This design was run with a modified .lib file in place of the original IHP SG13G2 PDK's. Gate delays, capacitances and power were changed (see the excerpt below), so these are not the results of the original IHP SG13G2. The PDK's .lef, .gds and wire RC files are unchanged.

[config.mk]
export PLATFORM = ihp-sg13g2
export DESIGN_NAME = counter_scheduler
export DESIGN_NICKNAME = d
export VERILOG_FILES = /design/src/rtl/counter_scheduler_pkg.sv /design/src/rtl/counter_scheduler_rr_pick.sv /design/src/rtl/counter_scheduler.sv
export SDC_FILE = /design/constraint.sdc
export NUM_CORES = 1
export LEC_CHECK = 0
export BUFFER_PORTS_ARGS = -buffer_cell sg13g2_buf_4
export CAP_MARGIN = 10
export CORE_ASPECT_RATIO = 0.9
export CORE_UTILIZATION = 55
export DETAILED_ROUTE_END_ITERATION = 6
export LIB_FILES = /design/modified/sg13g2_stdcell_typ_1p20V_25C.lib
export PLACE_DENSITY_LB_ADDON = 0.2
export SLEW_MARGIN = 30
export SYNTH_ARGS = -nofsm -noshare
export SYNTH_HDL_FRONTEND = slang
export SYNTH_SLANG_ARGS = --single-unit
[constraint.sdc]
create_clock -name clk -period 2.3 [get_ports clk]
set_clock_uncertainty 0.05 [all_clocks]
set_input_delay 0 -clock clk [delete_from_list [all_inputs] [get_ports clk]]
set_output_delay 0 -clock clk [all_outputs]
set_load 0.005 [all_outputs]
[src/rtl/counter_scheduler_pkg.sv]
// Shared definitions for the counter scheduler and its round-robin picker.
// Holds the state encodings and the default counter and requester sizes.
package counter_scheduler_pkg;

   typedef enum logic [1:0] {
      S_IDLE = 2'd0,
      S_RUN  = 2'd1,
      S_DONE = 2'd2
   } state_e;

   localparam int DEF_WIDTH = 8;
   localparam int DEF_N_REQ = 4;

endpackage

[src/rtl/counter_scheduler_rr_pick.sv]
// Combinational round-robin picker: first set request bit scanning upward from ptr.
// Reusable by any block that arbitrates a shared resource.
module rr_pick #(
   parameter int N_REQ = 4,
   parameter int IDX_W = 2
) (
   input  logic [N_REQ-1:0] req_i,
   input  logic [IDX_W-1:0] ptr_i,
   output logic [IDX_W-1:0] idx_o,
   output logic             valid_o
);

   logic [IDX_W-1:0] cand;

   // Scan from the farthest offset down so the closest hit to ptr is written last.
   always_comb begin
      idx_o   = '0;
      valid_o = 1'b0;
      cand    = '0;
      for (int k = N_REQ - 1; k >= 0; k--) begin
         cand = IDX_W'((int'(ptr_i) + k) % N_REQ);
         if (req_i[cand]) begin
            idx_o   = cand;
            valid_o = 1'b1;
         end
      end
   end

endmodule

[src/rtl/counter_scheduler.sv]
// Round-robin scheduler sharing one up-counter among N_REQ requesters.
// Grants one run at a time, counts 1..len, then pulses done to the owner.
module counter_scheduler
   import counter_scheduler_pkg::*;
#(
   parameter int N_REQ = DEF_N_REQ,
   parameter int WIDTH = DEF_WIDTH
) (
   input  logic                   clk,
   input  logic                   reset,
   input  logic [N_REQ-1:0]       req,
   input  logic [N_REQ*WIDTH-1:0] len,
   output logic [N_REQ-1:0]       grant,
   output logic [N_REQ-1:0]       done,
   output logic                   busy,
   output logic [WIDTH-1:0]       count,
   output logic                   is_one
);

   localparam int IDX_W = (N_REQ > 1) ? $clog2(N_REQ) : 1;

   state_e           state_q, state_d;
   logic [IDX_W-1:0] ptr_q, ptr_d;
   logic [IDX_W-1:0] w_q, w_d;
   logic [WIDTH-1:0] len_q, len_d;
   logic [WIDTH-1:0] count_q, count_d;
   logic [IDX_W-1:0] pick_idx;
   logic             pick_vld;
   logic [WIDTH-1:0] len_sel;
   logic [N_REQ-1:0] owner_oh;

   rr_pick #(
      .N_REQ (N_REQ),
      .IDX_W (IDX_W)
   ) u_pick (
      .req_i   (req),
      .ptr_i   (ptr_q),
      .idx_o   (pick_idx),
      .valid_o (pick_vld)
   );

   assign len_sel = len[pick_idx*WIDTH +: WIDTH];

   always_comb begin
      state_d = state_q;
      ptr_d   = ptr_q;
      w_d     = w_q;
      len_d   = len_q;
      count_d = count_q;
      case (state_q)
         S_IDLE: begin
            if (pick_vld) begin
               w_d   = pick_idx;
               len_d = len_sel;
               ptr_d = (pick_idx == IDX_W'(N_REQ - 1)) ? '0 : pick_idx + 1'b1;
               if (len_sel != '0) begin
                  state_d = S_RUN;
                  count_d = WIDTH'(1);
               end else begin
                  state_d = S_DONE;
                  count_d = '0;
               end
            end
         end
         S_RUN: begin
            // Abort outranks completion, so a dropped req never sees done.
            if (!req[w_q]) begin
               state_d = S_IDLE;
               count_d = '0;
            end else if (count_q == len_q) begin
               state_d = S_DONE;
            end else begin
               count_d = count_q + 1'b1;
            end
         end
         S_DONE:  state_d = S_IDLE;
         default: state_d = S_IDLE;
      endcase
   end

   always_ff @(posedge clk or posedge reset) begin
      if (reset) begin
         state_q <= S_IDLE;
         ptr_q   <= '0;
         w_q     <= '0;
         len_q   <= '0;
         count_q <= '0;
      end else begin
         state_q <= state_d;
         ptr_q   <= ptr_d;
         w_q     <= w_d;
         len_q   <= len_d;
         count_q <= count_d;
      end
   end

   assign owner_oh = N_REQ'(1) << w_q;
   assign grant    = (state_q == S_RUN)  ? owner_oh : '0;
   assign done     = (state_q == S_DONE) ? owner_oh : '0;
   assign busy     = (state_q == S_RUN) || (state_q == S_DONE);
   assign count    = count_q;
   assign is_one   = (state_q == S_RUN) && (count_q == WIDTH'(1));

endmodule

[ihp-sg13g2_excerpts/config.mk]
# Excerpt of ihp-sg13g2/config.mk
# A value set with ?= is a default, which the design's own settings replace.
export DONT_USE_CELLS += \
sg13g2_lgcp_1 \
sg13g2_sighold \
sg13g2_slgcp_1 \
sg13g2_dfrbp_2
export IO_PLACER_V ?= Metal2
export IO_PLACER_H ?= Metal3
export CORE_MARGIN ?= 17.5
export PLACE_DENSITY ?= 0.65
export MIN_ROUTING_LAYER    ?= Metal2
export MAX_ROUTING_LAYER    ?= Metal5
[ihp-sg13g2_excerpts/tech.lef]
# Excerpt of ihp-sg13g2/lef/sg13g2_tech.lef
LAYER Metal2
  TYPE ROUTING ;
  DIRECTION VERTICAL ;
  PITCH 0.48 ;
  WIDTH 0.20 ;
END Metal2
LAYER Metal3
  TYPE ROUTING ;
  DIRECTION HORIZONTAL ;
  PITCH 0.42 ;
  WIDTH 0.20 ;
END Metal3
LAYER Metal4
  TYPE ROUTING ;
  DIRECTION VERTICAL ;
  PITCH 0.48 ;
  WIDTH 0.20 ;
END Metal4
LAYER Metal5
  TYPE ROUTING ;
  DIRECTION HORIZONTAL ;
  PITCH 0.42 ;
  WIDTH 0.20 ;
END Metal5
# Excerpt of ihp-sg13g2/lef/sg13g2_stdcell.lef
SITE CoreSite
  CLASS CORE ;
  SIZE 0.48 BY 3.78 ;
END CoreSite
[ihp-sg13g2_excerpts/setRC.tcl]
# Excerpt of ihp-sg13g2/setRC.tcl
# Resistance in kohm and capacitance in pF, per um of wire. Final timing uses extracted values instead.
set_layer_rc -layer Metal2 -resistance 2.53519E-03 -capacitance 1.69121E-04
set_layer_rc -layer Metal3 -resistance 1.54329E-03 -capacitance 1.82832E-04
set_layer_rc -layer Metal4 -resistance 6.31424E-04 -capacitance 1.66454E-04
set_layer_rc -layer Metal5 -resistance 6.84051E-04 -capacitance 8.57431E-05
set_wire_rc -signal -resistance 2.07259E-03 -capacitance 1.73072E-04
set_wire_rc -clock -resistance 2.48603E-03 -capacitance 1.44812E-04
[ihp-sg13g2_excerpts/modified/cells.lib]
/* Modified .lib (not the original IHP SG13G2 values) */
/* An excerpt, not the whole library; the values are the modified ones that the flow read. Cells:
   for some kinds of gate, the type with the most instances after synthesis of the first run. It
   also covers part of the worst setup path after synthesis of the first run. Delay tables are given
   for some arcs of that path, cut to the rows and columns near its slews and loads. Of an arc's
   conditions, only those that set its delay on the path are kept. The other tables are samples, cut
   to their first index points. Everything else is left out. */
/* /design/modified/sg13g2_stdcell_typ_1p20V_25C.lib (modified) */
library (sg13g2_stdcell_typ_1p20V_25C) {
  delay_model : table_lookup;
  capacitive_load_unit (1,pf);
  leakage_power_unit : "1pW";
  time_unit : "1ns";
  voltage_unit : "1V";
  nom_voltage : 1.2;
  power_lut_template (POWER_7x7ds1) {
    variable_1 : input_transition_time;
    variable_2 : total_output_net_capacitance;
  }
  lu_table_template (TIMING_DELAY_7x7ds1) {
    variable_1 : input_net_transition;
    variable_2 : total_output_net_capacitance;
  }
  power_lut_template (passive_POWER_7x1ds1) {
    variable_1 : input_transition_time;
  }
  cell (sg13g2_a21o_1) {
    area : 12.7008;
    pin (X) {
      direction : "output";
      function : "((A1*A2)+B1)";
      timing () {
        related_pin : "A1";
        timing_sense : positive_unate;
        timing_type : combinational;
        when : "!B1";
        cell_fall (TIMING_DELAY_7x7ds1) {
          index_1 ("0.0186, 0.0966");
          index_2 ("0.001, 0.0234");
          values ( \
            "0.0690235, 0.116753", \
            "0.0914355, 0.139673" \
          );
        }
      }
    }
    pin (A1) {
      direction : "input";
      capacitance : 0.00358721;
    }
    pin (A2) {
      direction : "input";
      capacitance : 0.00370569;
    }
    pin (B1) {
      direction : "input";
      capacitance : 0.00347375;
    }
  }
  cell (sg13g2_a21oi_1) {
    area : 9.072;
    cell_leakage_power : 76.6996;
    pin (Y) {
      direction : "output";
      function : "!((A1*A2)+B1)";
    }
    pin (A1) {
      direction : "input";
      capacitance : 0.00397837;
    }
    pin (A2) {
      direction : "input";
      capacitance : 0.00402533;
    }
    pin (B1) {
      direction : "input";
      capacitance : 0.00379934;
    }
  }
  cell (sg13g2_a221oi_1) {
    area : 14.5152;
    pin (Y) {
      direction : "output";
      function : "!((A1*A2)+(B1*B2)+C1)";
      timing () {
        related_pin : "B1";
        timing_sense : negative_unate;
        timing_type : combinational;
        when : "(A1 * !A2 * B2 * !C1)";
        cell_rise (TIMING_DELAY_7x7ds1) {
          index_1 ("0.0186, 0.0966");
          index_2 ("0.001, 0.0234");
          values ( \
            "0.0715767, 0.222174", \
            "0.0915788, 0.244463" \
          );
        }
      }
    }
    pin (A1) {
      direction : "input";
      capacitance : 0.00391585;
    }
    pin (A2) {
      direction : "input";
      capacitance : 0.00396326;
    }
    pin (B1) {
      direction : "input";
      capacitance : 0.00386038;
    }
    pin (B2) {
      direction : "input";
      capacitance : 0.00398718;
    }
    pin (C1) {
      direction : "input";
      capacitance : 0.00376979;
    }
  }
  cell (sg13g2_and2_1) {
    area : 9.072;
    cell_leakage_power : 122.473;
    pin (X) {
      direction : "output";
      function : "(A*B)";
      timing () {
        related_pin : "A";
        timing_sense : positive_unate;
        timing_type : combinational;
        cell_rise (TIMING_DELAY_7x7ds1) {
          index_1 ("0.0186, 0.0966, 0.174");
          index_2 ("0.001, 0.0234, 0.039");
          values ( \
            "0.0623196, 0.126977, 0.168058", \
            "0.092578, 0.15815, 0.19916", \
            "0.112434, 0.178783, 0.220005" \
          );
        }
      }
    }
    pin (A) {
      direction : "input";
      capacitance : 0.00294937;
    }
    pin (B) {
      direction : "input";
      capacitance : 0.0029419;
    }
  }
  cell (sg13g2_buf_8) {
    area : 23.5872;
    cell_leakage_power : 547.225;
    pin (X) {
      direction : "output";
      function : "A";
      timing () {
        related_pin : "A";
        timing_sense : positive_unate;
        timing_type : combinational;
        cell_rise (TIMING_DELAY_7x7ds1) {
          index_1 ("0.0966, 0.174, 0.3294");
          index_2 ("0.001, 0.1872");
          values ( \
            "0.0964889, 0.172726", \
            "0.121824, 0.200084", \
            "0.158459, 0.241316" \
          );
        }
      }
    }
    pin (A) {
      direction : "input";
      capacitance : 0.0116495;
    }
  }
  cell (sg13g2_dfrbpq_1) {
    area : 48.9888;
    cell_leakage_power : 464.57;
    pin (Q) {
      direction : "output";
      function : "IQ";
      timing () {
        related_pin : "CLK";
        timing_sense : non_unate;
        timing_type : rising_edge;
        cell_rise (TIMING_DELAY_7x7ds1) {
          index_1 ("0.0186, 0.0966");
          index_2 ("0.001, 0.0234");
          values ( \
            "0.12505, 0.177245", \
            "0.155106, 0.207762" \
          );
        }
      }
    }
    pin (CLK) {
      direction : "input";
      capacitance : 0.00290816;
      internal_power () {
        rise_power (passive_POWER_7x1ds1) {
          index_1 ("0.0186, 0.0966");
          values ( \
            "0.0082851, 0.00799537" \
          );
        }
      }
    }
    pin (D) {
      direction : "input";
      capacitance : 0.0014906;
    }
    pin (RESET_B) {
      direction : "input";
      capacitance : 0.00534099;
    }
    ff (IQ,IQN) {
      clear : "RESET_B'";
      clocked_on : "CLK";
      next_state : "D";
    }
  }
  cell (sg13g2_inv_1) {
    area : 5.4432;
    cell_leakage_power : 46.6224;
    pin (Y) {
      direction : "output";
      function : "!(A)";
      timing () {
        related_pin : "A";
        timing_sense : negative_unate;
        timing_type : combinational;
        cell_rise (TIMING_DELAY_7x7ds1) {
          index_1 ("0.0186, 0.0966, 0.174");
          index_2 ("0.001, 0.0234");
          values ( \
            "0.0287906, 0.118856", \
            "0.0557668, 0.178331", \
            "0.069243, 0.225442" \
          );
        }
      }
    }
    pin (A) {
      direction : "input";
      capacitance : 0.00312552;
    }
  }
  cell (sg13g2_mux2_1) {
    area : 18.144;
    cell_leakage_power : 179.827;
    pin (X) {
      direction : "output";
      function : "(!S*A0)+(S*A1)";
      internal_power () {
        related_pin : "S";
        rise_power (POWER_7x7ds1) {
          index_1 ("0.0186, 0.0966, 0.174");
          index_2 ("0.001, 0.0234");
          values ( \
            "0.00780602, 0.00813334", \
            "0.00772747, 0.00803819", \
            "0.00770064, 0.00795047" \
          );
        }
      }
    }
    pin (A0) {
      direction : "input";
      capacitance : 0.00258591;
    }
    pin (A1) {
      direction : "input";
      capacitance : 0.00268269;
    }
    pin (S) {
      direction : "input";
      capacitance : 0.00469679;
    }
  }
  cell (sg13g2_mux4_1) {
    area : 38.1024;
    pin (X) {
      direction : "output";
      function : "(A0*(!S0*!S1))+(A1*(S0*!S1))+(A2*(!S0*S1))+(A3*(S0*S1))";
      timing () {
        related_pin : "S0";
        timing_sense : negative_unate;
        timing_type : combinational;
        when : "(A2 * !A3 * S1)";
        cell_fall (TIMING_DELAY_7x7ds1) {
          index_1 ("0.0186, 0.0966, 0.174");
          index_2 ("0.001, 0.0234");
          values ( \
            "0.251337, 0.355755", \
            "0.302412, 0.406648", \
            "0.334994, 0.439116" \
          );
        }
      }
    }
    pin (A0) {
      direction : "input";
      capacitance : 0.00258763;
    }
    pin (A1) {
      direction : "input";
      capacitance : 0.00256656;
    }
    pin (A2) {
      direction : "input";
      capacitance : 0.00258638;
    }
    pin (A3) {
      direction : "input";
      capacitance : 0.00264381;
    }
    pin (S0) {
      direction : "input";
      capacitance : 0.00767137;
    }
    pin (S1) {
      direction : "input";
      capacitance : 0.00466679;
    }
  }
  cell (sg13g2_nand2_1) {
    area : 7.2576;
    cell_leakage_power : 64.184;
    pin (Y) {
      direction : "output";
      function : "!(A*B)";
      timing () {
        related_pin : "B";
        timing_sense : negative_unate;
        timing_type : combinational;
        cell_fall (TIMING_DELAY_7x7ds1) {
          index_1 ("0.0186, 0.0966, 0.174");
          index_2 ("0.001, 0.0234");
          values ( \
            "0.0312042, 0.114076", \
            "0.053128, 0.146903", \
            "0.0658344, 0.17476" \
          );
        }
      }
    }
    pin (A) {
      direction : "input";
      capacitance : 0.00398258;
    }
    pin (B) {
      direction : "input";
      capacitance : 0.00410981;
    }
  }
  cell (sg13g2_nor2_1) {
    area : 7.2576;
    cell_leakage_power : 35.6571;
    pin (Y) {
      direction : "output";
      function : "!(A+B)";
    }
    pin (A) {
      direction : "input";
      capacitance : 0.00331434;
    }
    pin (B) {
      direction : "input";
      capacitance : 0.00318178;
    }
  }
  cell (sg13g2_nor4_2) {
    area : 21.7728;
    pin (Y) {
      direction : "output";
      function : "!(A+B+C+D)";
      timing () {
        related_pin : "B";
        timing_sense : negative_unate;
        timing_type : combinational;
        cell_rise (TIMING_DELAY_7x7ds1) {
          index_1 ("0.0186, 0.0966, 0.174");
          index_2 ("0.001, 0.0468, 0.078");
          values ( \
            "0.105338, 0.377397, 0.560066", \
            "0.130454, 0.403829, 0.586863", \
            "0.146801, 0.424851, 0.608272" \
          );
        }
      }
    }
    pin (A) {
      direction : "input";
      capacitance : 0.00627718;
    }
    pin (B) {
      direction : "input";
      capacitance : 0.0062317;
    }
    pin (C) {
      direction : "input";
      capacitance : 0.00618255;
    }
    pin (D) {
      direction : "input";
      capacitance : 0.00603203;
    }
  }
  cell (sg13g2_o21ai_1) {
    area : 9.072;
    cell_leakage_power : 115.242;
    pin (Y) {
      direction : "output";
      function : "!((A1+A2)*B1)";
      timing () {
        related_pin : "A1";
        timing_sense : negative_unate;
        timing_type : combinational;
        cell_rise (TIMING_DELAY_7x7ds1) {
          index_1 ("0.0186, 0.0966");
          index_2 ("0.001, 0.0234, 0.039");
          values ( \
            "0.0554784, 0.18561, 0.274717", \
            "0.0791391, 0.212507, 0.301848" \
          );
        }
      }
    }
    pin (A1) {
      direction : "input";
      capacitance : 0.00337155;
    }
    pin (A2) {
      direction : "input";
      capacitance : 0.0033406;
    }
    pin (B1) {
      direction : "input";
      capacitance : 0.00320963;
    }
  }
  cell (sg13g2_xnor2_1) {
    area : 14.5152;
    cell_leakage_power : 99.3312;
    pin (Y) {
      direction : "output";
      function : "!(A^B)";
      timing () {
        related_pin : "A";
        timing_sense : non_unate;
        timing_type : combinational;
        cell_rise (TIMING_DELAY_7x7ds1) {
          index_1 ("0.0186, 0.0966, 0.174");
          index_2 ("0.001, 0.0234, 0.039");
          values ( \
            "0.055484, 0.190143, 0.281874", \
            "0.0835766, 0.222955, 0.315057", \
            "0.101028, 0.251294, 0.344192" \
          );
        }
      }
      internal_power () {
        related_pin : "B";
        rise_power (POWER_7x7ds1) {
          index_1 ("0.0186, 0.0966");
          index_2 ("0.001, 0.0234");
          values ( \
            "0.00954559, 0.00950592", \
            "0.00914096, 0.00933014" \
          );
        }
      }
    }
    pin (A) {
      direction : "input";
      capacitance : 0.0053407;
    }
    pin (B) {
      direction : "input";
      capacitance : 0.00483389;
    }
  }
}
(results with the modified .lib)
Yosys cells after proc, flatten, opt, wreduce, memory -nomap -nowiden
Cells that the tools add are included.
{"block": "word_totals", "ff_bits": 22, "inputBits": 38, "wordCells": 64}
{"block": "op_classes", "add_sub_neg": 5, "n_lt_le_gt_ge": 5, "n_eq_ne": 8, "shifts": 2, "mux": 31, "n_reduce_logical": 8}
{"op": "32-bit by 6-bit variable part select with 8-bit output", "count": 1}
{"op": "8-bit 2-to-1 mux", "count": 3}
{"op": "2-bit 2-to-1 mux", "count": 9}
{"op": "8-bit one-hot mux with 2 select lines", "count": 1}
{"op": "2-bit by 3-bit < comparator with 1-bit output, second input constant", "count": 5}
{"op": "1-bit binary-select mux with 2-bit select", "count": 5}
{"op": "1-bit 2-to-1 mux", "count": 10}
{"op": "8-bit by 1-bit adder with 8-bit output, second input constant", "count": 1}
{"op": "8-bit by 1-bit == test with 1-bit output, second input constant", "count": 1}
{"op": "8-bit == test", "count": 1}
{"op": "4-bit 2-to-1 mux", "count": 2}
{"op": "8-bit nonzero test", "count": 1}
{"op": "3-bit != test, second input constant", "count": 2}
{"op": "2-bit by 1-bit adder with 2-bit output, second input constant", "count": 2}
{"op": "2-bit adder, second input constant", "count": 2}
{"op": "2-bit == test, second input constant", "count": 2}
{"op": "2-bit one-hot mux with 2 select lines", "count": 1}
{"op": "2-bit AND reduction", "count": 2}
{"op": "1-bit by 2-bit left shift with 4-bit output, first input constant", "count": 1}
{"op": "3-bit AND reduction", "count": 1}
{"op": "2-bit by 1-bit == test with 1-bit output, second input constant", "count": 1}
{"op": "2-bit zero test", "count": 1}
{"op": "2-bit != test, second input constant", "count": 1}
{"op": "2-bit nonzero test", "count": 1}
{"op": "other kinds (2)", "count": 2}

Depth between registers and ports, before layout
Gate-level depths: netlist of the first run.
{"block": "depth", "word_depth": 12, "depth_mapped": 8, "mapped_depth_nobuf": 7}

Hierarchy
Synthesis of the first run repeated with hierarchy kept, for this count alone.
{"block": "unflattened", "cells_unflattened": 147, "hier_area_um2": 2723.4}
{"mod": "counter_scheduler", "instances": 1, "cells_each": 134, "area_each_um2": 2587.3}
{"mod": "rr_pick", "instances": 1, "cells_each": 13, "area_each_um2": 136.1}

Least setup slack after synthesis of the first run
No wires, ideal clock.
{"block": "synth_timing", "kind": "reg-to-reg", "startpoint": "reg ptr_q[0]", "endpoint": "reg state_q[0]", "setup_ps": 94, "arrival_ps": 1287, "slack_ps": 869, "path_stages_with_launch": 9, "n_path_buf": 1, "synth_period_minus_slack_ps": 1431, "path_cell_list": "dfrbpq_1 nor2b_2 a21o_1 a221oi_1 buf_8 mux4_1 nor4_2 nand2_1 a21o_1"}
{"block": "synth_via", "elab_chain_len": 12}
{"element": "from (decl)", "line_no": "counter_scheduler.sv:23", "rtl": "logic [IDX_W-1:0] ptr_q, ptr_d;"}
{"element": "from (signal assigned)", "line_no": "counter_scheduler.sv:90", "rtl": "ptr_q <= ptr_d;"}
{"element": "2-bit adder", "line_no": "counter_scheduler_rr_pick.sv:21", "rtl": "cand = IDX_W'((int'(ptr_i) + k) % N_REQ);"}
{"element": "1-bit binary-select mux with 2-bit select", "line_no": "counter_scheduler_rr_pick.sv:22", "rtl": "if (req_i[cand]) begin"}
{"element": "1-bit 2-to-1 mux (not written as such)", "line_no": "counter_scheduler_rr_pick.sv:22"}
{"element": "2-bit 2-to-1 mux (4 in a row)", "line_no": "counter_scheduler_rr_pick.sv:22"}
{"element": "32-bit by 6-bit variable part select with 8-bit output", "line_no": "counter_scheduler.sv:42", "rtl": "assign len_sel = len[pick_idx*WIDTH +: WIDTH];"}
{"element": "8-bit nonzero test", "line_no": "counter_scheduler.sv:56", "rtl": "if (len_sel != '0) begin"}
{"element": "2-bit 2-to-1 mux", "line_no": "counter_scheduler.sv:56"}
{"element": "2-bit 2-to-1 mux", "line_no": "counter_scheduler.sv:52", "rtl": "if (pick_vld) begin"}
{"element": "2-bit one-hot mux with 2 select lines", "line_no": "counter_scheduler.sv:50", "rtl": "case (state_q)"}
{"element": "to (signal assigned)", "line_no": "counter_scheduler.sv:89", "rtl": "state_q <= state_d;"}
{"element": "to (decl)", "line_no": "counter_scheduler.sv:22", "rtl": "state_e state_q, state_d;"}
Parallel ways exist; a longest one is shown, timed or not. The select of a mux whose other input is x is not followed.
A chain may end at the register's enable or synchronous reset.

Worst setup path after layout of the first run
{"block": "layout_timing", "startpoint": "reg ptr_q[0]", "endpoint": "reg state_q[1]"}
Same word-level chain as after synthesis.

The excerpt's cells in the synthesized netlist of the first run
{"cell_type": "dfrbpq_1", "count": 22, "total_area_um2": 1077.8}
{"cell_type": "nand2_1", "count": 14, "total_area_um2": 101.6}
{"cell_type": "nor2_1", "count": 13, "total_area_um2": 94.3}
{"cell_type": "inv_1", "count": 13, "total_area_um2": 70.8}
{"cell_type": "xnor2_1", "count": 11, "total_area_um2": 159.7}
{"cell_type": "mux2_1", "count": 10, "total_area_um2": 181.4}
{"cell_type": "o21ai_1", "count": 10, "total_area_um2": 90.7}
{"cell_type": "mux4_1", "count": 9, "total_area_um2": 342.9}
{"cell_type": "a21oi_1", "count": 6, "total_area_um2": 54.4}
{"cell_type": "a21o_1", "count": 3, "total_area_um2": 38.1}
{"cell_type": "nor4_2", "count": 2, "total_area_um2": 43.5}
{"cell_type": "a221oi_1", "count": 2, "total_area_um2": 29.0}
{"cell_type": "and2_1", "count": 2, "total_area_um2": 18.1}
{"cell_type": "buf_8", "count": 1, "total_area_um2": 23.6}
{"cell_type": "other types (13)", "count": 26, "total_area_um2": 268.4}
{"cell_type": "all cells", "count": 144, "total_area_um2": 2594.4}

Cell delays on the worst setup path before layout of the first run
No wires, ideal clock.
{"block": "synth_path_start", "kind": "reg-to-reg", "launch_clock_arrival_ns": 0.0000}
{"cell_type": "dfrbpq_1", "arc": "CLK->Q", "edges": "rise->rise", "input_slew_ns": 0.0000, "output_load_pF": 0.0160, "arc_delay_ns": 0.1526, "t_out_ns": 0.1526}
{"cell_type": "nor2b_2", "arc": "A->Y", "edges": "rise->fall", "input_slew_ns": 0.0596, "output_load_pF": 0.0034, "arc_delay_ns": 0.0335, "t_out_ns": 0.1862}
{"cell_type": "a21o_1", "arc": "B1->X", "edges": "fall->fall", "input_slew_ns": 0.0226, "output_load_pF": 0.0039, "arc_delay_ns": 0.0751, "t_out_ns": 0.2612}
{"cell_type": "a221oi_1", "arc": "B1->Y", "edges": "fall->rise", "input_slew_ns": 0.0226, "output_load_pF": 0.0210, "arc_delay_ns": 0.2071, "t_out_ns": 0.4683}
{"cell_type": "buf_8", "arc": "A->X", "edges": "rise->rise", "input_slew_ns": 0.2450, "output_load_pF": 0.0760, "arc_delay_ns": 0.1710, "t_out_ns": 0.6393}
{"cell_type": "mux4_1", "arc": "S0->X", "edges": "rise->fall", "input_slew_ns": 0.0604, "output_load_pF": 0.0089, "arc_delay_ns": 0.3155, "t_out_ns": 0.9548}
{"cell_type": "nor4_2", "arc": "B->Y", "edges": "fall->rise", "input_slew_ns": 0.0729, "output_load_pF": 0.0080, "arc_delay_ns": 0.1648, "t_out_ns": 1.1196}
{"cell_type": "nand2_1", "arc": "B->Y", "edges": "rise->fall", "input_slew_ns": 0.1317, "output_load_pF": 0.0069, "arc_delay_ns": 0.0853, "t_out_ns": 1.2048}
{"cell_type": "a21o_1", "arc": "A1->X", "edges": "fall->fall", "input_slew_ns": 0.0617, "output_load_pF": 0.0015, "arc_delay_ns": 0.0825, "t_out_ns": 1.2873}
{"block": "synth_path_end", "arrival_ns": 1.2873, "t_required_ns": 2.1561, "slack_ns": 0.8688}

(results with the modified .lib)
==> reports/summary.txt, run 1 <==
Max Slew Vio Count: 0
CP endpoint kind: register
CP Max Fanout: 8
Most used flip-flop cell after synthesis: dfrbpq_1
Largest family of logic cells by synthesized area: multiplexers
Initial core utilization: 59.6%
Initial antenna violation count: 0
Fillers: 180
Synth-to-layout area growth: 34.9%
Fmax: 0.528 GHz
Clock buffer depth: 2
Ranking of synthesized cells by area: dfrbpq_1, mux4_1, mux2_1
TNS Setup: 0 ns
# resized after CTS: 0
Syn_nets: 182
Worst r2r path cells: 8
Number of synthesis warnings: 1
Mux share of post-synthesis cell area: 20.2%
DR DRC count: 0
HPWL Detailed: 5160 µm
Num CTS Buffers: 5
Final net count: 249
Most numerous cell in the Yosys netlist: dfrbpq_1
Die width: 107 µm
Tap cells: 0
Endpoints failing hold: 0
Clk pin slew, worst setup/hold paths: 0.05 ns
Min Tclk post-route: 1.89 ns
Required @ worst endpoint: 2.36 ns
Leakage: 66.2 nW
Crit path to: state_q[1]$_DFFE_PP0P_
Routed WL per cell: 28.9 µm
Hold Crit Class: primary input to register
CP max-delay cell: mux4_1
Htree depth: 2
Root Buffer: buf_4
Max-fanout violation count: 0
Pre-antenna DRT Iters: 4
Tightest Pin Transition: 0.359 ns
Critical Path Source Type: register
Fin crit share: 82.4%
Compound-cell area share of the yosys netlist: 10.4%
Yosys top cell by area: dfrbpq_1
Antenna viol nets, final: 0
Final core utilization: 80.4%
Setup repair bufs after CTS: 0
Count of input and output buffers: 55
Post-Syn Area per Cell: 18.0 µm²
Largest net degree at the start of global routing: 9
Share of cells above drive strength 1: 31.8%
Setup CP Type: register to register
TritonCTS clock tree: done
Max VDD drop: 6080 µV
Worst slew margin: 85.7%
Die ar.: 10800 µm²
Synth unique cells: 27
Global route overflow: 0
Vias in the first global route: 1312
CTS sink cnt: 22
Core Box Area: 4350 µm²
Syn Std Cell Area: 2590 µm²
R2R setup slack: 0.41 ns
Post-synth top area share: 41.5%
Max-capacitance violation count: 0
Register bit total from synthesis: 22
Outcome: finished clean
Worst path arrival time: 1.95 ns
Reg-to-reg endpoint: state_q[1]$_DFFE_PP0P_
RR Startpoint: ptr_q[0]$_DFFE_PP0P_
Vias: 1333
Routed wire length: 6100 µm
Row count: 16
Global-route wire length before repair: 9190 µm
Final Setup Violations: 0
PwrDens: 440 nW/µm²
Simple-Gate Fraction of Synth Area: 17.2%
GP Congestion: 0.582
Drt via density: 6.32
Worst-path cell chain: nor2b_2 > a21o_1 > a221oi_1 > buf_1 > mux4_1 > nor4_2 > nand2_1 > o21ai_1
I/O pins: 56
Setup crit start: ptr_q[0]$_DFFE_PP0P_
RSZ-0062 raised after global routing: false
Die Span Y: 100 µm
Cells after Synth: 144
Register area share after synthesis: 41.5%
XOR/XNOR share of the synthesized area: 6.15%
Worst skew pair latency: 0.20 ns
Largest stage delay on the critical path: 0.45 ns
N_diodes: 0
Gr usage total: 8.08%
Hold-fix buffers, CTS: 0
Iteration-0 DRC count of the detailed router: 101
Commonest cells in the netlist: dfrbpq_1, nand2_1, inv_1, nor2_1, xnor2_1
-- cells in the final DEF, fill, tap and decap left out --
cell type | netlist | routed
a21oi_1 | 6 | 6
nor2b_2 | 1 | 1
inv_2 | 2 | 2
a22oi_1 | 4 | 4
and2_1 | 2 | 2
nor3_1 | 2 | 2
a21oi_2 | 1 | 1
a221oi_1 | 2 | 2
xnor2_1 | 11 | 11
buf_4 | 0 | 60
nor4_2 | 2 | 2
nor2_1 | 13 | 13
a21o_1 | 3 | 3
o21ai_1 | 10 | 10
nand4_1 | 3 | 3
nor3_2 | 1 | 1
nand2b_1 | 6 | 6
nor4_1 | 2 | 2
and4_1 | 1 | 1
buf_1 | 1 | 9
mux4_1 | 9 | 9
mux2_1 | 10 | 10
nand2_1 | 14 | 14
nor2b_1 | 1 | 1
inv_1 | 13 | 13
nand3_1 | 1 | 1
dfrbpq_1 | 22 | 22
-- layer usage --
layer | wire [µm] | global-route usage, % | vias to the layer above
Metal1 | - | - | 680
Metal2 | 3180 | 21.5 | 614
Metal5 | 0 | 0 | -
Metal4 | 151 | 0.0459 | 0
Metal3 | 2760 | 12.0 | 39
-- logic make-up after synthesis --
| logic type | count (synthesis) |
|---|---|
| buffers and inverters | 17 |
| muxes | 19 |
| AOI/OAI and AO/OA | 26 |
| xor gates and xnor gates | 11 |
| and+or+nand+nor | 49 |
| DFF | 22 |
-- layout make-up --
cell class	count	area, µm²	area share [%]
Inverter	15	85.3	2.44
Clock buffer	7	87.1	2.49
Multi-Input combinational cell	105	1400	40.0
Timing Repair Buffer	62	849	24.3
Sequential cell	22	1080	30.8
-- report_power, final --
group	total (mW)	switching [mW]	internal [mW]
Clock	0.190	0.0900	0.0998
Combinational	0.714	0.315	0.399
Sequential	0.636	0.106	0.531
Total	1.54	0.511	1.03
-- per-stage QoR --
stage / total power, mW / cell area [µm²] / cells / hold slack, ns / worst slack [ns]
finish: 1.54 / 3500 / 211 / 0.0832 / 0.406
global route: 1.62 / 3500 / 211 / 0.0996 / 0.306
CTS: 1.54 / 3500 / 211 / 0.0824 / 0.409
detailed placement: 1.35 / 3410 / 204 / 0.200 / 0.427
global placement: 1.30 / 3410 / 204 / 0.205 / 0.540
floorplan: 1.10 / 2590 / 144 / 0.0969 / 0.869
-- worst min path at each step --
stage / from / to / slack (ns) / depth (start not counted)
2_1_floorplan: count[7]$_DFFE_PP0P_ / count[7] / 0.1 / 0
3_3_place_gp: count[7]$_DFFE_PP0P_ / count[7] / 0.20 / 1
3_5_place_dp: count[7]$_DFFE_PP0P_ / count[7] / 0.20 / 1
4_1_cts: req[2] / ptr_q[1]$_DFFE_PP0P_ / 0.08 / 5
5_1_grt: req[2] / ptr_q[1]$_DFFE_PP0P_ / 0.1 / 5
6_report: req[2] / ptr_q[1]$_DFFE_PP0P_ / 0.08 / 5
-- flip-flops by register name, indices dropped and copies added (netlist names) --
register,flops
state_q,2
count,8
ptr_q,2
len_q,8
w_q,2
-- critical path, delay by kind of cell, from the launching register on --
kind	cells	cell delay (ns)
mux	1	0.45
compound gates	3	0.39
simple gates	3	0.34
flops	1	0.18
buf+inv	1	0.37
No activity file was read; power rests on OpenSTA's default activity.
==> run 2: changes to the inputs <==
--- a/config.mk
+++ b/config.mk
@@ -8,7 +8,7 @@
 export BUFFER_PORTS_ARGS = -buffer_cell sg13g2_buf_4
 export CAP_MARGIN = 10
 export CORE_ASPECT_RATIO = 0.9
-export CORE_UTILIZATION = 55
+export CORE_UTILIZATION = 46
 export DETAILED_ROUTE_END_ITERATION = 6
 export LIB_FILES = /design/modified/sg13g2_stdcell_typ_1p20V_25C.lib
 export PLACE_DENSITY_LB_ADDON = 0.2
==> constraint.sdc (replaced) <==
create_clock -name clk -period 1.7 [get_ports clk]
set_clock_uncertainty 0.05 [all_clocks]
set_input_delay 0 -clock clk [delete_from_list [all_inputs] [get_ports clk]]
set_output_delay 0 -clock clk [all_outputs]
set_load 0.005 [all_outputs]
(results with the modified .lib)
==> run 2 against run 1 <==
- clock power grew 35%
- hold slack is essentially flat
- combinational power up 33%
- register-to-register slack worse by 0.25 ns
- die area is 13% higher
- cell count up 0.47%
- final area up 0.41%
- largest cell class unchanged
- sequential power increased by 34%
- critical path type unchanged
- fmax increased by 23%
- critical endpoint unchanged
- worst setup slack got worse by 0.25 ns
- critical path depth unchanged
==> reports/summary.txt, run 2 (synthesis gave the netlist of run 1 again) <==
Reg-to-reg endpoint: state_q[1]$_DFFE_PP0P_ (unchanged)
Clk pin slew, worst setup/hold paths: 0.05 ns (about the same)
CP endpoint kind: register (unchanged)
Worst slew margin: 87.1% (was 85.7%)
RSZ-0062 raised after global routing: false (unchanged)
Critical Path Source Type: register (unchanged)
PwrDens: 586 nW/µm² (was 440 nW/µm²)
Die width: 114 µm (was 107 µm)
Synth-to-layout area growth: 35.5% (was 34.9%)
Most frequent cells in the layout: buf_4, dfrbpq_1, nand2_1, inv_1, nor2_1 (unchanged)
R2R setup slack: 0.16 ns (was 0.41 ns)
Num CTS Buffers: 5 (unchanged)
Gr busiest metal: Metal2 (unchanged)
Core Box Area: 5360 µm² (was 4350 µm²)
Final core utilization: 65.6% (was 80.4%)
Hold Crit Class: primary input to register (unchanged)
Max Slew Vio Count: 0 (unchanged)
Count of input and output buffers: 55 (unchanged)
Htree depth: 2 (unchanged)
Clock buffer depth: 2 (unchanged)
I/O pins: 56 (unchanged)
Largest net degree at the start of global routing: 9 (unchanged)
Setup CP Type: register to register (unchanged)
Endpoints failing hold: 0 (unchanged)
RR Startpoint: ptr_q[0]$_DFFE_PP0P_ (unchanged)
Worst skew pair latency: 0.21 ns (was 0.20 ns)
Max VDD drop: 5910 µV (was 6080 µV)
Metal2 usage: 17.4% (was 21.5%)
Max-capacitance violation count: 0 (unchanged)
Gr usage total: 6.52% (was 8.08%)
Worst r2r path cells: 8 (unchanged)
Initial antenna violation count: 0 (unchanged)
Hold path startpoint: req[2] (unchanged)
Register area: 1080 µm² (unchanged)
Hold Path Sink: ptr_q[1]$_DFFE_PP0P_ (unchanged)
Share of cells above drive strength 1: 32.1% (was 31.8%)
HPWL Detailed: 4720 µm (was 5160 µm)
Hold depth: 5 (unchanged)
Global-route wire length before repair: 8600 µm (was 9190 µm)
Die Span Y: 106 µm (was 100 µm)
Fin crit share: 90.7% (was 82.4%)
Root Buffer: buf_4 (unchanged)
Initial core utilization: 48.4% (was 59.6%)
Leakage: 118 nW (was 66.2 nW)
Vias: 1262 (was 1333)
Vias in the first global route: 1324 (was 1312)
DR DRC count: 0 (unchanged)
Fmax: 0.648 GHz (was 0.528 GHz)
Final Setup Violations: 0 (unchanged)
TritonCTS clock tree: done (unchanged)
Commonest non-fill, non-tap cell in the layout: buf_4 (unchanged)
Setup repair bufs after CTS: 0 (unchanged)
Min Tclk post-route: 1.54 ns (was 1.89 ns)
GP Congestion: 0.580 (was 0.582)
Pre-antenna DRT Iters: 4 (unchanged)
Area of the multi-input gates: 1400 µm² (unchanged)
Drt via density: 5.95 (was 6.32)
TNS Setup: 0 ns (unchanged)
Antenna viol nets, final: 0 (unchanged)
Final net count: 250 (was 249)
Tap cells: 0 (unchanged)
Metal3 Track Usage GR: 9.54% (was 12.0%)
Worst path arrival time: 1.60 ns (was 1.95 ns)
Routed WL per cell: 26.1 µm (was 28.9 µm)
Row count: 18 (was 16)
Metal4 Track Usage GR: 0.119% (was 0.0459%)
Iteration-0 DRC count of the detailed router: 59 (was 101)
Die ar.: 12100 µm² (was 10800 µm²)
CTS sink cnt: 22 (unchanged)
Fillers: 263 (was 180)
Max-fanout violation count: 0 (unchanged)
Tightest Pin Transition: 0.324 ns (was 0.359 ns)
Outcome: finished clean (unchanged)
CP Max Fanout: 8 (unchanged)
N_diodes: 0 (unchanged)
Routed wire length: 5540 µm (was 6100 µm)
Required @ worst endpoint: 1.75 ns (was 2.36 ns)
Global route overflow: 0 (unchanged)
[run 2: changes by cell type in the layout (fill, tap and decap cells not counted), sizes merged]
cell and change:
buf +1
[run 2: timing repair]
item,4_1_cts,5_1_grt
resized for setup,0,1
hold buffers,0,0
endpoints found under the setup margin,0,1
[run 2: worst max-delay path by stage]
stage | startpoint | end | cells past startpoint
after floorplan | ptr_q[0]$_DFFE_PP0P_ | state_q[0]$_DFFE_PP0P_ | 8
after global placement | ptr_q[0]$_DFFE_PP0P_ | state_q[0]$_DFFE_PP0P_ | 8
after detailed placement | ptr_q[0]$_DFFE_PP0P_ | state_q[1]$_DFFE_PP0P_ | 8
after CTS | ptr_q[0]$_DFFE_PP0P_ | state_q[1]$_DFFE_PP0P_ | 8
after global routing | ptr_q[0]$_DFFE_PP0P_ | state_q[1]$_DFFE_PP0P_ | 8
final | ptr_q[0]$_DFFE_PP0P_ | state_q[1]$_DFFE_PP0P_ | 8
[run 2: critical path, stage by stage (launching register included)]
cell and delay [ns]:
dfrbpq_1 0.18, nor2b_2 0.04, a21o_1 0.08, a221oi_1 0.13, buf_4 0.20, mux4_1 0.36, nor4_2 0.19, nand2_1 0.11
o21ai_1 0.09
[run 2: report_power, final]
part           total (mW)  switching [mW]  internal [mW]
clock               0.256           0.121          0.135
sequential          0.853           0.135          0.718
combinational       0.951           0.404          0.547
[run 2: through the flow]
step / area (µm²) / cells / total power, mW / hold WS (ns) / setup WS [ns]
6_report: 3510 / 212 / 2.06 / 0.0836 / 0.158
3_5_place_dp: 3420 / 205 / 1.81 / 0.204 / 0.113
2_1_floorplan: 2590 / 144 / 1.49 / 0.0969 / 0.269
5_1_grt: 3510 / 212 / 2.17 / 0.0739 / 0.0403
3_3_place_gp: 3420 / 205 / 1.77 / 0.212 / 0.175
4_1_cts: 3510 / 212 / 2.06 / 0.0778 / 0.105
[run 2: routing by layer]
metal,wire (µm),vias to the layer above
Metal4,134,0
Metal5,0,-
Metal1,-,678
Metal2,3060,558
Metal3,2350,26
[run 2: area by class of cell]
| class | instances | area share, % |
|---|---|---|
| Inverter | 15 | 2.43 |
| Multi-Input combinational cell | 105 | 39.9 |
| Timing Repair Buffer | 63 | 24.6 |
| Clock buffer | 7 | 2.48 |
| Sequential cell | 22 | 30.7 |
==> run 3: changes to the inputs <==
--- a/config.mk
+++ b/config.mk
@@ -5,10 +5,12 @@
 export SDC_FILE = /design/constraint.sdc
 export NUM_CORES = 1
 export LEC_CHECK = 0
+export ABC_AREA = 1
+export ABC_CLOCK_PERIOD_IN_PS = 1700
 export BUFFER_PORTS_ARGS = -buffer_cell sg13g2_buf_4
 export CAP_MARGIN = 10
 export CORE_ASPECT_RATIO = 0.9
-export CORE_UTILIZATION = 46
+export CORE_UTILIZATION = 49
 export DETAILED_ROUTE_END_ITERATION = 6
 export LIB_FILES = /design/modified/sg13g2_stdcell_typ_1p20V_25C.lib
 export PLACE_DENSITY_LB_ADDON = 0.2
(results with the modified .lib)
==> run 3 against run 2 <==
- core utilization grew 0.95 points
- global-route usage grew 0.30 points
- hold slack lost 0.019 ns
- sequential share of layout area shrank 5.7 points
- fmax shrank 4.9%
- routed wire length grew 24%
- largest cell class unchanged
- final area grew 23%
- synthesized area grew 27%
==> reports/summary.txt, run 3 <==
Final Setup Violations: 0 (unchanged)
Final net count: 382 (was 250)
Routed WL per cell: 19.9 µm (was 26.1 µm)
Hold path startpoint: len[15] (was req[2])
RSZ-0062 raised after global routing: true (was false)
Die ar.: 13700 µm² (was 12100 µm²)
Num CTS Buffers: 5 (unchanged)
Syn_nets: 302 (was 182)
Gr usage total: 6.82% (was 6.52%)
Reg-to-reg endpoint: state_q[1]$_DFFE_PP0P_ (unchanged)
Routed wire length: 6860 µm (was 5540 µm)
CP endpoint kind: register (unchanged)
Worst-path cell chain: buf_8 > xor2_1 > nand2_1 > nand2_1 > o21ai_1 > nor2b_1 > nor2_2 > buf_8 > nand2b_1 > nand2_1 > nand2_2 > nor2_2 > nand2_2 > nor2_2 > a21o_1 (was nor2b_2 > a21o_1 > a221oi_1 > buf_4 > mux4_1 > nor4_2 > nand2_1 > o21ai_1)
Commonest non-fill, non-tap cell in the layout: buf_4 (unchanged)
Fillers: 364 (was 263)
Register bit total from synthesis: 22 (unchanged)
Max Slew Vio Count: 0 (unchanged)
Setup ws final: 0.0779 ns (was 0.158 ns)
Pre-antenna DRT Iters: 4 (unchanged)
Hold Path Sink: len_q[7]$_DFFE_PP0P_ (was ptr_q[1]$_DFFE_PP0P_)
Fmax: 0.616 GHz (was 0.648 GHz)
Final core utilization: 66.6% (was 65.6%)
Fin cells: 344 (was 212)
Initial antenna violation count: 0 (unchanged)
Htree depth: 2 (unchanged)
Initial core utilization: 50.9% (was 48.4%)
Max-fanout violation count: 0 (unchanged)
HPWL Detailed: 5740 µm (was 4720 µm)
Post-synth top area share: 32.6% (was 41.5%)
Number of synthesis warnings: 1 (unchanged)
Commonest cells in the netlist: nand2_1, inv_1, a21oi_1 (was dfrbpq_1, nand2_1, inv_1, nor2_1, xnor2_1)
Yosys top cell by area: dfrbpq_1 (unchanged)
Max-capacitance violation count: 0 (unchanged)
Core Box Area: 6500 µm² (was 5360 µm²)
Setup CP Type: register to register (unchanged)
DR DRC count: 0 (unchanged)
Clock buffer depth: 2 (unchanged)
Largest stage delay on the critical path: 0.18 ns (was 0.36 ns)
Syn Std Cell Area: 3300 µm² (was 2590 µm²)
Hold Crit Class: primary input to register (unchanged)
Synth unique cells: 30 (was 27)
N_diodes: 0 (unchanged)
Post-Syn Area per Cell: 12.5 µm² (was 18.0 µm²)
Root Buffer: buf_4 (unchanged)
Worst r2r path cells: 15 (was 8)
Ranking of synthesized cells by area: dfrbpq_1, nand2_1, a21oi_1 (was dfrbpq_1, mux4_1, mux2_1)
Die Span Y: 113 µm (was 106 µm)
Count of input and output buffers: 55 (unchanged)
Worst path arrival time: 1.69 ns (was 1.60 ns)
Cells after DPL: 331 (was 205)
Worst skew pair latency: 0.20 ns (was 0.21 ns)
Die width: 122 µm (was 114 µm)
Setup slack at placement: 0.0656 ns (was 0.113 ns)
CP max-delay cell: dfrbpq_2 (was mux4_1)
Min Tclk post-route: 1.62 ns (was 1.54 ns)
Drt via density: 5.25 (was 5.95)
R2R setup slack: 0.08 ns (was 0.16 ns)
Critical Path Source Type: register (unchanged)
Fin crit share: 95.4% (was 90.7%)
Most frequent cells in the layout: buf_4, nand2_1, inv_1, a21oi_1 (was buf_4, dfrbpq_1, nand2_1, inv_1, nor2_1)
CTS sink cnt: 22 (unchanged)
Endpoints failing hold: 0 (unchanged)
GP Congestion: 0.548 (was 0.580)
WHS: 0.0643 ns (was 0.0836 ns)
Most used flip-flop cell after synthesis: dfrbpq_1 (unchanged)
Hold depth: 5 (unchanged)
Most numerous cell in the Yosys netlist: nand2_1 (was dfrbpq_1)
Antenna viol nets, final: 0 (unchanged)
TritonCTS clock tree: done (unchanged)
Global route overflow: 0 (unchanged)
Outcome: finished clean (unchanged)
Clk pin slew, worst setup/hold paths: 0.05 ns (about the same)
CP Max Fanout: 8 (unchanged)
I/O pins: 56 (unchanged)
Largest net degree at the start of global routing: 9 (unchanged)
Iteration-0 DRC count of the detailed router: 77 (was 59)
Required @ worst endpoint: 1.76 ns (was 1.75 ns)
Vias: 1806 (was 1262)
Tightest Pin Transition: 0.247 ns (was 0.324 ns)
Vias in the first global route: 1856 (was 1324)
Cells after Synth: 264 (was 144)
Worst slew margin: 90.2% (was 87.1%)
Register area share after synthesis: 32.6% (was 41.5%)
Global-route wire length before repair: 10800 µm (was 8600 µm)
Synth-to-layout area growth: 30.9% (was 35.5%)
RR Startpoint: ptr_q[0]$_DFFE_PP0P_ (unchanged)
Tap cells: 0 (unchanged)
Row count: 20 (was 18)
Share of cells above drive strength 1: 29.1% (was 32.1%)
run 3: per-stage QoR:
| step | TNS (ns) | cell area [µm²] |
|---|---|---|
| 2_1_floorplan | 0 | 3300 |
| 3_3_place_gp | 0 | 4110 |
| 3_5_place_dp | 0 | 4110 |
| 4_1_cts | 0 | 4200 |
| 5_1_grt | -0.0504 | 4320 |
| 6_report | 0 | 4320 |
run 3: cell type report:
class	instances	area [µm²]	share of cell area [%]
flip-flops and latches	22	1080	25.0
clock buffers	7	87.1	2.01
inverters	42	241	5.58
multi-input cells	195	1870	43.3
repair buffers	78	1040	24.1
run 3: kinds of logic (layout without fill, tap and decap cells):
kind of cell | count (synthesis) | in the layout | synth area share, %
xor gates and xnor gates | 10 | 10 | 4.39
buffers and inverters | 47 | 127 | 11.6
AOI/OAI and AO/OA | 54 | 54 | 15.8
DFF | 22 | 22 | 32.6
and+or+nand+nor | 124 | 124 | 31.8
muxes | 7 | 7 | 3.84
run 3: repair_timing:
action,CTS,global route
hold buffers,0,0
setup buffers,0,6
setup endpoints to repair,0,5
gates resized for setup,0,17
run 3: worst max-delay path, delay by kind of cell, from the launching register on:
kind / cells / cell delay [ns]
AOI/OAI and AO/OA: 2 / 0.20
buffers and inverters: 2 / 0.24
xor gates and xnor gates: 1 / 0.13
and+or+nand+nor: 10 / 0.74
DFF: 1 / 0.18
run 3: how the worst max path moves through the flow:
stage	startpoint	endpoint	slack, ns	cells past startpoint
global route	ptr_q[0]$_DFFE_PP0P_	state_q[1]$_DFFE_PP0P_	-0.03	15
global placement	ptr_q[0]$_DFFE_PP0P_	count[0]$_DFFE_PP0P_	0.09	15
floorplan	ptr_q[0]$_DFFE_PP0P_	state_q[1]$_DFFE_PP0P_	0.20	16
detailed placement	ptr_q[0]$_DFFE_PP0P_	count[0]$_DFFE_PP0P_	0.07	15
CTS	ptr_q[0]$_DFFE_PP0P_	state_q[1]$_DFFE_PP0P_	0.05	15
finish	ptr_q[0]$_DFFE_PP0P_	state_q[1]$_DFFE_PP0P_	0.08	15
run 3: metal layers:
| metal | part of all wire (%) | wire, µm | GRT usage, % |
|---|---|---|---|
| Metal2 | 54 | 3730 | 16.7 |
| Metal3 | 45 | 3080 | 11.2 |
| Metal4 | 0.70 | 48 | 0 |
| Metal5 | 0 | 0 | 0 |
Power of run 3 is not shown: default switching activity piles up to over one toggle a cycle in this logic, so the estimate is an artifact.
